**src/rtl/fir_pkg.sv**
```systemverilog
// -----------------------------------------------------------------------------
// fir_pkg
// Shared constants and types for the FIR datapath and its output stage.
//   FIR_DATA_W  : width of a raw FIR accumulator result
//   DISP_DATA_W : width of a display-path sample
//   DROP_CNT_W  : width of the dropped-sample counter
//   sample_t    : signed display-path sample
// -----------------------------------------------------------------------------
package fir_pkg;

    localparam int FIR_DATA_W  = 32;
    localparam int DISP_DATA_W = 16;
    localparam int DROP_CNT_W  = 8;

    typedef logic signed [DISP_DATA_W-1:0] sample_t;

endpackage

```
**src/rtl/fir_out_fifo.sv**
```systemverilog
// -----------------------------------------------------------------------------
// fir_out_fifo
// Synchronous first-word-fall-through FIFO. The head entry is visible on
// rd_data whenever the FIFO is non-empty; rd_data reads as zero when empty.
//   clk, rst_n : clock, asynchronous active-low reset
//   wr, wr_data: write request; accepted when not full, or when full and a
//                read happens in the same cycle
//   rd         : read request; ignored while empty
//   rd_data    : head entry
//   full, empty: occupancy flags
//   level      : current occupancy, 0..DEPTH
// -----------------------------------------------------------------------------
module fir_out_fifo
    import fir_pkg::*;
#(
    parameter int W     = DISP_DATA_W,
    parameter int DEPTH = 4
) (
    input  logic                     clk,
    input  logic                     rst_n,
    input  logic                     wr,
    input  logic [W-1:0]             wr_data,
    input  logic                     rd,
    output logic [W-1:0]             rd_data,
    output logic                     full,
    output logic                     empty,
    output logic [$clog2(DEPTH):0]   level
);

    localparam int AW = $clog2(DEPTH);

    logic [W-1:0]  mem [DEPTH];
    logic [AW-1:0] wr_ptr;
    logic [AW-1:0] rd_ptr;
    logic [AW:0]   count;
    logic          wr_ok;
    logic          rd_ok;

    assign empty = (count == '0);
    assign full  = (count == (AW+1)'(DEPTH));
    assign level = count;

    // A read frees the slot the write needs, so full-with-read still accepts.
    assign rd_ok = rd && !empty;
    assign wr_ok = wr && (!full || rd_ok);

    assign rd_data = empty ? '0 : mem[rd_ptr];

    // NOTE: the storage array has no reset; stale entries are never visible
    // because rd_data is forced to zero while the FIFO is empty.
    always_ff @(posedge clk) begin
        if (wr_ok) mem[wr_ptr] <= wr_data;
    end

    // NOTE: state uses non-blocking assignments so every register samples
    // pre-edge values regardless of statement order.
    always_ff @(posedge clk or negedge rst_n) begin
        if (!rst_n) begin
            wr_ptr <= '0;
            rd_ptr <= '0;
            count  <= '0;
        end else begin
            if (wr_ok) wr_ptr <= wr_ptr + AW'(1);
            if (rd_ok) rd_ptr <= rd_ptr + AW'(1);
            case ({wr_ok, rd_ok})
                2'b10:   count <= count + (AW+1)'(1);
                2'b01:   count <= count - (AW+1)'(1);
                default: count <= count;
            endcase
        end
    end

endmodule

```
**src/rtl/fir_out_conv.sv**
```systemverilog
// -----------------------------------------------------------------------------
// fir_out_conv
// Output conditioning for the 40-tap FIR: captures each result on in_valid,
// keeps one of every DECIM strobes, rounds (half up) and shifts right by
// SHIFT, narrows to OUT_W, and queues results in an FWFT FIFO.
//   in_valid, in_data     : FIR result strobe and data
//   out_valid, out_ready  : FIFO head handshake; out_data is the head entry
//   level                 : FIFO occupancy
//   sat_sticky            : a sample was clamped since the last clr_stat
//   drop_cnt              : samples lost to a full FIFO (saturates at 255)
//   clr_stat              : synchronous clear of sat_sticky and drop_cnt
// Build option: define FIR_OUT_SAT_EN to clamp out-of-range results and
// report them on sat_sticky; otherwise results wrap to OUT_W bits and
// sat_sticky is tied low.
// Latency: strobe sampled at one edge, stage register written, FIFO written
// at the following edge, so out_valid rises two cycles after the strobe.
// -----------------------------------------------------------------------------
module fir_out_conv
    import fir_pkg::*;
#(
    parameter int IN_W       = FIR_DATA_W,
    parameter int OUT_W      = DISP_DATA_W,
    parameter int SHIFT      = 16,
    parameter int DECIM      = 1,
    parameter int FIFO_DEPTH = 4
) (
    input  logic                          clk,
    input  logic                          rst_n,
    input  logic                          in_valid,
    input  logic signed [IN_W-1:0]        in_data,
    output logic                          out_valid,
    input  logic                          out_ready,
    output logic [OUT_W-1:0]              out_data,
    output logic [$clog2(FIFO_DEPTH):0]   level,
    output logic                          sat_sticky,
    output logic [DROP_CNT_W-1:0]         drop_cnt,
    input  logic                          clr_stat
);

    localparam int              RND_SH    = (SHIFT > 0) ? SHIFT - 1 : 0;
    localparam logic [IN_W:0]   RND       = (SHIFT > 0) ? ((IN_W+1)'(1) << RND_SH) : '0;
    localparam logic [3:0]      DCNT_LAST = 4'(DECIM - 1);
    localparam logic [DROP_CNT_W-1:0] DROP_MAX = '1;

    logic [3:0]              dcnt;
    logic                    keep;
    logic signed [IN_W:0]    tmp;
    logic [OUT_W-1:0]        narrowed;
    logic                    s1_v;
    logic [OUT_W-1:0]        s1_data;
    logic                    full;
    logic                    empty;
    logic                    drop;

    // Decimation: the strobe that finds dcnt at zero is the one kept.
    assign keep = in_valid && (dcnt == 4'd0);

    always_ff @(posedge clk or negedge rst_n) begin
        if (!rst_n) begin
            dcnt <= 4'd0;
        end else if (in_valid) begin
            dcnt <= (dcnt == DCNT_LAST) ? 4'd0 : dcnt + 4'd1;
        end
    end

    // One extra bit of headroom so adding the rounding constant cannot overflow.
    assign tmp = $signed({in_data[IN_W-1], in_data}) + $signed(RND);

`ifdef FIR_OUT_SAT_EN
    logic signed [IN_W:0]    r;
    logic [IN_W-OUT_W+1:0]   r_hi;
    logic                    in_range;
    logic                    sat_ev;

    assign r        = tmp >>> SHIFT;
    // In range when every bit above the OUT_W sign bit repeats the sign.
    assign r_hi     = r[IN_W:OUT_W-1];
    assign in_range = (&r_hi) || !(|r_hi);
    assign narrowed = in_range ? r[OUT_W-1:0]
                    : (r[IN_W] ? {1'b1, {(OUT_W-1){1'b0}}} : {1'b0, {(OUT_W-1){1'b1}}});
    assign sat_ev   = keep && !in_range;

    // A saturation in the same cycle as clr_stat leaves the flag set.
    always_ff @(posedge clk or negedge rst_n) begin
        if (!rst_n)        sat_sticky <= 1'b0;
        else if (sat_ev)   sat_sticky <= 1'b1;
        else if (clr_stat) sat_sticky <= 1'b0;
    end
`else
    assign narrowed   = OUT_W'(tmp >>> SHIFT);
    assign sat_sticky = 1'b0;
`endif

    always_ff @(posedge clk or negedge rst_n) begin
        if (!rst_n) begin
            s1_v    <= 1'b0;
            s1_data <= '0;
        end else begin
            s1_v    <= keep;
            if (keep) s1_data <= narrowed;
        end
    end

    fir_out_fifo #(
        .W     (OUT_W),
        .DEPTH (FIFO_DEPTH)
    ) u_fifo (
        .clk     (clk),
        .rst_n   (rst_n),
        .wr      (s1_v),
        .wr_data (s1_data),
        .rd      (out_ready),
        .rd_data (out_data),
        .full    (full),
        .empty   (empty),
        .level   (level)
    );

    assign out_valid = !empty;

    // Full with a read in the same cycle still accepts the write; only a
    // stalled consumer loses the sample.
    assign drop = s1_v && full && !out_ready;

    // A drop in the same cycle as clr_stat restarts the count at one.
    always_ff @(posedge clk or negedge rst_n) begin
        if (!rst_n) begin
            drop_cnt <= '0;
        end else if (drop) begin
            if (clr_stat)                 drop_cnt <= DROP_CNT_W'(1);
            else if (drop_cnt != DROP_MAX) drop_cnt <= drop_cnt + DROP_CNT_W'(1);
        end else if (clr_stat) begin
            drop_cnt <= '0;
        end
    end

endmodule

```
**config.mk**
```make
export PLATFORM = asap7
export DESIGN_NAME = fir_out_conv
export DESIGN_NICKNAME = d
export VERILOG_FILES = /design/src/rtl/fir_pkg.sv /design/src/rtl/fir_out_fifo.sv /design/src/rtl/fir_out_conv.sv
export SDC_FILE = /design/constraint.sdc
export NUM_CORES = 1
export LEC_CHECK = 0
export BUFFER_PORTS_ARGS = -buffer_cell BUFx4_ASAP7_75t_R
export CORE_ASPECT_RATIO = 1.1
export CORE_MARGIN = 1
export CORE_UTILIZATION = 45
export CORNER = TC
export CTS_CLUSTER_SIZE = 20
export DETAILED_ROUTE_END_ITERATION = 8
export MAX_ROUTING_LAYER = M5
export PLACE_DENSITY = 0.66
export SYNTH_ARGS = -nofsm -noshare
export SYNTH_HDL_FRONTEND = slang
export SYNTH_SLANG_ARGS = --single-unit
```
**constraint.sdc**
```tcl
# times in ps, capacitances in fF
create_clock -name clk -period 270 [get_ports clk]
set_clock_uncertainty 5 [all_clocks]
set_input_delay 27 -clock clk [delete_from_list [all_inputs] [get_ports clk]]
set_output_delay 27 -clock clk [all_outputs]
set_load 1 [all_outputs]
```
==> impl_metrics.py, run 1 <==
metrics = {
    "power_and_ir_drop": {
        "pwr-share-clk_pct": 12.4,
        "p_switching_mw": 0.696,
        "pwr-share-seq_pct": 41.6,
        "p_per_area_mw_per_mm2": 21700,
        "ir_worst_vdd_mv": 5.72,
        "power.share.combinational_pct": 46.0,
        "p_sw_share_pct": 34.3,
        "internal_power_mw": 1.33,
        "leakage_nw": 84.0,
    },
    "cells_and_area": {
        "seq_area_um2": 32.3,
        "multi_input_comb_area_um2": 38.2,
        "fill_cells": 884,
        "insertedDiodeCount": 0,
        "instances_no_fill": 805,
        "drive_above_1_share_pct": 40.0,
        "areaGrowthSynthToFinish_pct": 19.0,
        "fin_nets": 735,
        "postLayoutCellArea_um2": 93.7,
    },
    "place": {
        "dp.final_hpwl_um": 1060,
        "portBuffers": 49,
        "routabilityCongestion": 0.591,
        "placed_area_um2": 87.7,
        "dp_slack_ps": 6.40,
        "dpl.cell_count": 758,
    },
    "clock_network": {
        "cts_max_level": 3,
        "clk_latency_ps": 67,
        "cts_tree": "built",
        "cts-buffers-inserted": 9,
        "cts-root-buf": "BUFx4",
        "clkTransAtPathRegs_ps": 29,
        "cts.sinks": 100,
        "cts_max_path_buffers": 2,
    },
    "timing": {
        "finalSetupViolCount": 17,
        "setup_slack_ps": -42.2,
        "setup_tns_ps": -649,
        "tightest_slew_ps": 156,
        "min_period_ps": 312,
        "slew_viol_final": 0,
        "rsz0062_at_grt": "true",
        "relSlewSlack_pct": 51.2,
        "fin_crit_sh_pct": 116,
        "timing.fmax_mhz": 3200,
        "hold_viol_final": 0,
    },
    "synthesis": {
        "syn_avg_cell_area_um2": 0.134,
        "synth.distinct_cells": 36,
        "synthArstFlopShare_pct": 36.0,
        "synth_top_flop_cell": "DFFHQNx1",
        "ys_seq_area_share_pct": 41.0,
        "yosysWarningCount": 1,
        "synth_seq_cells": 100,
        "syn_area_um2": 78.7,
        "netlist_instances": 589,
    },
    "flow_run": {
        "maxCapViolCount": 0,
    },
    "status": {
        "violations": "negative setup slack",
        "outcome": "finished with violations",
    },
    "grt": {
        "grt_first_pass_wirelength_um": 2560,
        "grt.total_usage_pct": 11.1,
        "overflow": 0,
        "grt_pass1_vias": 5388,
        "grt_start_max_net_pins": 51,
    },
    "critical_path": {
        "timing.rr.start": "u_fifo.level[1]",
        "crit_slowest_cell": "DFFASRHQNx1",
        "crit_path_cell_trace": "BUFx6f, BUFx12f, NAND2x1, OA211x2, OA21x2, BUFx4",
        "startpoint": "u_fifo.rd_ptr[1]",
        "rrSetupSlack_ps": 0.4,
        "setup.worst_path.class": "flop to output port",
        "slowest_delay_ps": 62,
        "crit_fanout": 11,
        "worstSetupStartpointType": "flop",
        "worstPathArrival_ps": 280,
        "end_kind": "output port",
        "worstPathRequired_ps": 238,
    },
    "die": {
        "die_y_um": 15.9,
        "fp-row-count": 51,
        "initial_core_util_pct": 45.4,
        "pin_count": 66,
        "core-area_um2": 173,
        "die-area_um2": 232,
        "die_w_um": 14.6,
    },
    "drt": {
        "drt-wirelength-per-cell_um": 1.99,
        "vias": 5844,
        "drt_first_pass_iters": 4,
        "drtIter0Drc": 116,
        "drt.antenna.violating_nets": 0,
        "drt-total-wl_um": 1600,
        "drc": 0,
        "viasPerCell": 7.26,
    },
    "min_path": {
        "hp-class": "primary input to flop",
        "worstHoldStart": "clr_stat",
    },
}
## layout by cell type, fill, tap and decap left out, drive strengths merged
cell type / count
AO31: 2
DFFHQN: 64
OR3: 9
NOR2: 6
OR4: 4
NAND3: 2
XOR2: 8
AO221: 1
NAND2: 45
AND2: 3
OA31: 1
OA21: 78
TIELO: 1
AO21: 6
AND3: 15
OAI21: 9
OR5: 51
INV: 89
AOI211: 4
AND5: 21
AOI21: 21
BUF: 129
OR2: 4
AND4: 13
TIEHI: 36
OA211: 40
XNOR2: 5
DFFASRHQN: 36
## registers in the layout, indices dropped and copies added, names as in the netlist
signal,cells
u_fifo.mem,64
drop_cnt,8
dcnt,4
u_fifo.rd_ptr,2
s1_v,1
u_fifo.level,3
s1_data,16
u_fifo.wr_ptr,2
## cells in the mapped netlist, types with 8 or more instances
master,n,area [µm²]
OA211x2,40,4.67
DFFASRHQNx1,36,13.6
NAND2x1,45,3.94
BUFx2,40,2.92
AOI21x1,21,2.45
DFFHQNx1,64,18.7
XOR2x2,8,1.28
OAI21x1,9,1.05
AND4x1,10,1.02
AND3x1,15,1.31
BUFx3,8,0.700
AND5x1,21,2.45
OA21x2,78,7.96
OR3x1,9,0.787
OR5x1,51,5.95
INVx1,83,3.63
## final cells by class
| cell class | count | share of cell area [%] |
|---|---|---|
| Sequential cell | 100 | 34.5 |
| Clock buffer | 13 | 1.62 |
| Timing Repair Buffer | 116 | 13.7 |
| Inverter | 86 | 4.25 |
| Tie cell | 37 | 1.73 |
| Tap cell | 102 | 3.18 |
| Multi-Input combinational cell | 348 | 40.8 |
| Clock inverter | 3 | 0.233 |
## through the flow
step,utilization (%),hold slack [ps],total power [mW]
final,54.1,3.64,2.03
after global routing,54.1,0.237,2.09
after CTS,53.4,0.215,2.02
after detailed placement,50.6,41.7,1.71
after global placement,50.6,42.0,1.69
after floorplan,-,0.837,1.55
## power by group through the flow
stage	sequential, mW	combinational (mW)	clock [mW]
2_1_floorplan	0.852	0.699	0
3_3_place_gp	0.863	0.832	0
4_1_cts	0.845	0.923	0.252
3_5_place_dp	0.865	0.841	0
5_1_grt	0.855	0.976	0.264
6_report	0.846	0.934	0.251
## worst max-delay path: cells and delay by family (launching register included)
family,cells,cell delay [ps]
DFF,1,62
and+or+nand+nor,1,10
buffers and inverters,3,76
AOI/OAI and AO/OA,2,61
## timing repair
| action | in CTS | in global routing |
|---|---|---|
| gates cloned | 3 | 3 |
| hold endpoints to repair | 47 | 2 |
| endpoints found under the setup margin | 17 | 64 |
| hold buffers | 18 | 2 |
| setup buffers | 4 | 3 |
| pin swaps | 0 | 10 |
| gates resized for setup | 25 | 19 |
## kinds of logic after synthesis
kind of cell           after synthesis  share of synthesized area (%)
buffers and inverters              139                           10.7
AND/OR/NAND/NOR                    173                           22.4
other                                2                          0.111
flip-flops                         100                           41.0
AO/OA/AOI/OAI                      162                           23.1
XOR/XNOR                            13                           2.65
## worst paths after layout
check | cells after the start | endpoint
max | 6 | out_data[15]
min | 3 | drop_cnt[0]
max reg2reg | 6 | u_fifo.mem[2][10]
min reg2reg | 1 | u_fifo.mem[0][15]
max in group asynchronous | 3 | s1_data[14]
min in group asynchronous | 3 | drop_cnt[6]
## per-layer routing
metal  wire length (µm)  global-route usage, %  vias up
M7                    0                      -        -
M6                    0                      -        0
M5                   41                   2.63        0
M4                  113                   1.70       41
M3                  811                   17.6      279
M2                  632                   19.6     3227
M1                    -                      -     2297
No activity file was read; power rests on OpenSTA's default activity.
==> inputs of run 2 (changes only) <==
--- a/config.mk
+++ b/config.mk
@@ -14,6 +14,7 @@
 export DETAILED_ROUTE_END_ITERATION = 8
 export MAX_ROUTING_LAYER = M5
 export PLACE_DENSITY = 0.66
+export SETUP_SLACK_MARGIN = 50.0
 export SYNTH_ARGS = -nofsm -noshare
 export SYNTH_HDL_FRONTEND = slang
 export SYNTH_SLANG_ARGS = --single-unit
==> impl_metrics.py, run 2 (synthesis gave the netlist of run 1 again) <==
metrics = {
    "critical_path": {
        "worstPathRequired_ps": 238,
        "end_kind": "output port",
        "crit_fanout": 8,
        "worstPathArrival_ps": 286,
        "setup.worst_path.class": "flop to output port",
        "worstSetupStartpointType": "flop",
    },
    "drt": {
        "vias": 6262,
        "viasPerCell": 7.35,
        "drt-total-wl_um": 1830,
        "drt.antenna.violating_nets": 0,
        "drt_first_pass_iters": 4,
        "drc": 0,
        "drtIter0Drc": 128,
        "drt-wirelength-per-cell_um": 2.15,
    },
    "die": {
        "pin_count": 66,
        "core-area_um2": 173,
        "fp-row-count": 51,
        "die_w_um": 14.6,
        "initial_core_util_pct": 45.4,
        "die-area_um2": 232,
        "die_y_um": 15.9,
    },
    "place": {
        "dpl.cell_count": 749,
        "dp_slack_ps": 3.36,
        "dp.final_hpwl_um": 1060,
        "portBuffers": 49,
        "routabilityCongestion": 0.581,
    },
    "status": {
        "outcome": "finished with violations",
        "violations": "negative setup slack",
    },
    "cells_and_area": {
        "instances_no_fill": 852,
        "regMostFlops": "u_fifo.mem",
        "final_cell_mix": "OA21x2 (78), INVx1 (75), DFFHQNx1 (64)",
        "largest_reg_flops": 64,
        "utilization_pct": 59.5,
        "insertedDiodeCount": 0,
        "areaGrowthSynthToFinish_pct": 31.0,
        "final_common_cell": "OA21x2",
        "reg_top3": "u_fifo.mem (64), s1_data (16), drop_cnt (8)",
        "drive_above_1_share_pct": 47.3,
        "fin_nets": 782,
    },
    "power_and_ir_drop": {
        "leakage_nw": 107,
        "ir_worst_vdd_mv": 5.74,
        "p_per_area_mw_per_mm2": 21300,
        "finalPower_mw": 2.19,
    },
    "grt": {
        "grt_pass1_vias": 5759,
        "overflow": 0,
        "grt_first_pass_wirelength_um": 2810,
        "grt.total_usage_pct": 12.3,
        "grt_start_max_net_pins": 51,
    },
    "clock_network": {
        "cts.sinks": 100,
        "cts_max_level": 3,
        "cts_tree": "built",
        "cts-root-buf": "BUFx4",
        "clk_latency_ps": 67,
        "clkTransAtPathRegs_ps": 28,
        "cts-buffers-inserted": 9,
        "cts_max_path_buffers": 2,
    },
    "flow_run": {
        "maxCapViolCount": 0,
    },
    "timing": {
        "timing.fmax_mhz": 3150,
        "tightest_slew_ps": 161,
        "finalSetupViolCount": 90,
        "fin_crit_sh_pct": 118,
        "setup_slack_ps": -47.9,
        "rsz0062_at_grt": "true",
        "slew_viol_final": 0,
        "relSlewSlack_pct": 49.6,
        "hold_viol_final": 0,
        "min_period_ps": 318,
    },
    "min_path": {
        "hp-class": "primary input to flop",
    },
}
## run 2: path summary, 6_finish.rpt
kind	startpoint	endpoint	slack, ps	cells past startpoint
max in group asynchronous	rst_n	u_fifo.level[1]	207	3
hold reg to reg	u_fifo.mem[0][8]	u_fifo.mem[0][8]	50	1
setup / recovery	u_fifo.rd_ptr[1]	out_data[7]	-48	6
min in group asynchronous	rst_n	drop_cnt[6]	13	3
setup reg to reg	u_fifo.level[1]	u_fifo.mem[3][7]	-37	11
hold / removal	in_data[31]	s1_data[15]	0.7	4
## run 2: layer usage
layer	vias up	GRT usage, %	wire, µm
M7	-	-	0
M6	0	-	0
M5	0	2.64	40
M4	46	1.36	111
M3	314	20.7	979
M2	3512	20.9	698
M1	2390	-	-
## run 2: through the flow
stage                     setup TNS, ps  hold slack, ps  cell area (µm²)
after floorplan                       0           0.837             80.9
after global placement                0            41.4             87.1
after detailed placement              0            41.7             87.1
after CTS                         -2529          0.0931             98.9
after global routing              -3266           0.473              103
final                             -2740           0.690              103
## run 2: area by class of cell
class / instances / area [µm²]
Timing Repair Buffer: 162 / 21.1
Fill cell: 861 / 70.1
Clock buffer: 14 / 1.41
Clock inverter: 2 / 0.146
Tap cell: 102 / 2.97
Inverter: 86 / 4.14
Timing Repair inverter: 1 / 0.0583
Multi-Input combinational cell: 348 / 39.4
Sequential cell: 100 / 32.3
Tie cell: 37 / 1.62
## run 2: worst max-delay path: stages, from the launching register on
cell         delay, ps
DFFASRHQNx1         63
BUFx6f              29
BUFx12f             23
BUFx16f             23
OA211x2             31
OA21x2              28
BUFx6f              18
## run 2: what timing repair did
action / 4_1_cts / 5_1_grt
cloned: 11 / 3
setup endpoints to repair: 116 / 123
pin swaps: 63 / 44
endpoints found under the hold margin: 46 / 2
gates resized for setup: 87 / 64
setup buffers: 48 / 8
hold buffers: 15 / 2
## run 2: power by group
group / internal (mW) / switching (mW)
clock: 0.0933 / 0.142
sequential: 0.734 / 0.118
combinational: 0.610 / 0.496
==> inputs of run 3 (changes only) <==
--- a/config.mk
+++ b/config.mk
@@ -5,11 +5,12 @@
 export SDC_FILE = /design/constraint.sdc
 export NUM_CORES = 1
 export LEC_CHECK = 0
-export BUFFER_PORTS_ARGS = -buffer_cell BUFx4_ASAP7_75t_R
+export BUFFER_PORTS_ARGS = -buffer_cell BUFx2_ASAP7_75t_R
 export CORE_ASPECT_RATIO = 1.1
-export CORE_MARGIN = 1
+export CORE_MARGIN = 2
 export CORE_UTILIZATION = 45
 export CORNER = TC
+export CTS_CLUSTER_DIAMETER = 30
 export CTS_CLUSTER_SIZE = 20
 export DETAILED_ROUTE_END_ITERATION = 8
 export MAX_ROUTING_LAYER = M5
==> impl_metrics.py, run 3 (synthesis gave the netlist of run 1 again) <==
metrics = {
    "timing": {
        "min_period_ps": 306,
        "rsz0062_at_grt": "true",
        "hold_viol_final": 0,
        "relSlewSlack_pct": 57.3,
        "tightest_slew_ps": 137,
        "setup_slack_ps": -35.9,
        "finalSetupViolCount": 86,
        "slew_viol_final": 0,
        "fin_crit_sh_pct": 113,
        "timing.fmax_mhz": 3270,
    },
    "clock_network": {
        "cts.sinks": 100,
        "cts_max_level": 3,
        "clk_latency_ps": 66,
        "cts_max_path_buffers": 2,
        "cts-buffers-inserted": 9,
        "clkTransAtPathRegs_ps": 28,
        "cts_tree": "built",
        "cts-root-buf": "BUFx4",
    },
    "power_and_ir_drop": {
        "finalPower_mw": 2.05,
        "p_sw_share_pct": 35.1,
        "internal_power_mw": 1.33,
        "ir_worst_vdd_mv": 6.37,
        "pwr-share-seq_pct": 41.6,
        "pwr-share-clk_pct": 12.6,
        "p_switching_mw": 0.718,
        "p_per_area_mw_per_mm2": 20800,
        "power.share.combinational_pct": 45.8,
        "leakage_nw": 93.6,
    },
    "critical_path": {
        "critPathBufInv": 3,
        "worstSetupStartpointType": "flop",
        "end_kind": "output port",
        "setup.worst_path.class": "flop to output port",
        "crit_path_cell_trace": "BUFx6f, BUFx6f, NAND2x1, OA211x2, OA21x2, BUFx2",
        "crit_fanout": 8,
        "worst_r2r_path_depth": 10,
        "slowest_delay_ps": 62,
        "critical-path-top-delay-family": "buffers and inverters",
        "worstPathArrival_ps": 274,
        "rrSetupSlack_ps": -24,
        "crit_slowest_cell": "DFFASRHQNx1",
        "worstPathRequired_ps": 238,
        "r2r_end": "u_fifo.mem[2][15]",
        "cpMostUsedCell": "BUFx6f",
        "timing.rr.start": "u_fifo.level[1]",
    },
    "die": {
        "fp-row-count": 50,
        "initial_core_util_pct": 46.6,
        "pin_count": 66,
        "core-area_um2": 169,
        "die_w_um": 16.6,
        "die_y_um": 17.9,
        "die-area_um2": 297,
    },
    "drt": {
        "vias": 6225,
        "drtIter0Drc": 148,
        "route.m4.wl_um": 164,
        "drt-total-wl_um": 1810,
        "drt-wirelength-per-cell_um": 2.12,
        "viasPerCell": 7.31,
        "drt_first_pass_iters": 4,
        "drc": 0,
        "drt.antenna.violating_nets": 0,
        "wl_m3_um": 928,
        "drt-m2-wl_um": 679,
    },
    "flow_run": {
        "maxCapViolCount": 0,
    },
    "grt": {
        "grt_first_pass_wirelength_um": 2860,
        "grt.total_usage_pct": 9.44,
        "overflow": 0,
        "grt_start_max_net_pins": 50,
        "grt_pass1_vias": 5633,
    },
    "cells_and_area": {
        "fin_nets": 784,
        "areaGrowthSynthToFinish_pct": 25.2,
        "final_common_cell": "OA21x2",
        "reg_top3": "u_fifo.mem (64), s1_data (16), drop_cnt (8)",
        "final_cell_mix": "OA21x2 (78), INVx1 (77), BUFx2 (65)",
        "drive_above_1_share_pct": 46.3,
        "largest_reg_flops": 64,
        "insertedDiodeCount": 0,
        "regMostFlops": "u_fifo.mem",
        "utilization_pct": 58.3,
        "instances_no_fill": 852,
        "postLayoutCellArea_um2": 98.6,
    },
    "min_path": {
        "hold_depth": 4,
        "holdPathEnd": "s1_data[13]",
        "worstHoldStart": "in_data[23]",
        "hp-class": "primary input to flop",
    },
    "place": {
        "dp_slack_ps": 5.05,
        "routabilityCongestion": 0.624,
        "dpl.cell_count": 750,
        "placed_area_um2": 85.4,
        "dp.final_hpwl_um": 1110,
        "portBuffers": 49,
    },
    "status": {
        "outcome": "finished with violations",
        "violations": "negative setup slack",
    },
}
run 3: cell count changes in the layout (fill, tap and decap cells not counted), sizes merged:
cell	delta
BUF	-2
AND4	+2
INV	+2
run 3: routing by layer:
layer / up-vias / global-route usage (%) / share of wire, %
M6: 0 / - / 0
M7: - / - / 0
M2: 3427 / 15.9 / 38
M5: 0 / 1.72 / 2.1
M4: 45 / 1.99 / 9.1
M1: 2400 / - / -
M3: 353 / 15.4 / 51
run 3: layout make-up:
class | instances | area [µm²]
clock inverter | 4 | 0.262
sequential | 100 | 32.3
fill | 861 | 70.5
tap | 100 | 2.92
timing repair buffer | 162 | 16.2
inverter | 86 | 4.08
multi-input combinational | 350 | 39.6
tie | 37 | 1.62
clock buffer | 12 | 1.55
timing repair inverter | 1 | 0.0729
run 3: worst register-to-register path, delay by kind of cell, from the launching register on:
family / cells / stage delay (ps)
AO/OA/AOI/OAI: 1 / 22
flip-flops: 1 / 63
buffers and inverters: 7 / 128
AND/OR/NAND/NOR: 2 / 67
run 3: stage by stage:
stage          hold slack [ps]  TNS, ps
2_1_floorplan            0.837        0
3_3_place_gp              39.7        0
3_5_place_dp              40.2        0
4_1_cts                  0.154     -599
5_1_grt                   1.80    -1734
6_report                  3.92    -1264
run 3: how the worst max path moves through the flow:
stage                          start           endpoint  cells after the start
floorplan            u_fifo.level[1]  u_fifo.mem[2][10]                      7
global placement     u_fifo.level[0]   u_fifo.mem[3][9]                      4
detailed placement   u_fifo.level[0]   u_fifo.mem[3][6]                      4
CTS                 u_fifo.rd_ptr[1]       out_data[15]                      6
global route        u_fifo.rd_ptr[1]       out_data[11]                      6
finish              u_fifo.rd_ptr[1]       out_data[15]                      6
run 3: power groups by stage:
stage / sequential, mW / clock, mW / combinational [mW]
after CTS: 0.847 / 0.260 / 0.916
after floorplan: 0.852 / 0 / 0.712
after detailed placement: 0.871 / 0 / 0.809
after global routing: 0.863 / 0.274 / 0.980
after global placement: 0.867 / 0 / 0.802
final: 0.851 / 0.259 / 0.938
run 3: repair_timing:
| item | CTS | global route |
|---|---|---|
| setup endpoints to repair | 116 | 123 |
| resized for setup | 78 | 19 |
| hold buffers | 26 | 3 |
| endpoints found under the hold margin | 51 | 3 |
| gates cloned | 17 | 0 |
| pin swaps | 44 | 13 |
| setup buffers | 31 | 9 |
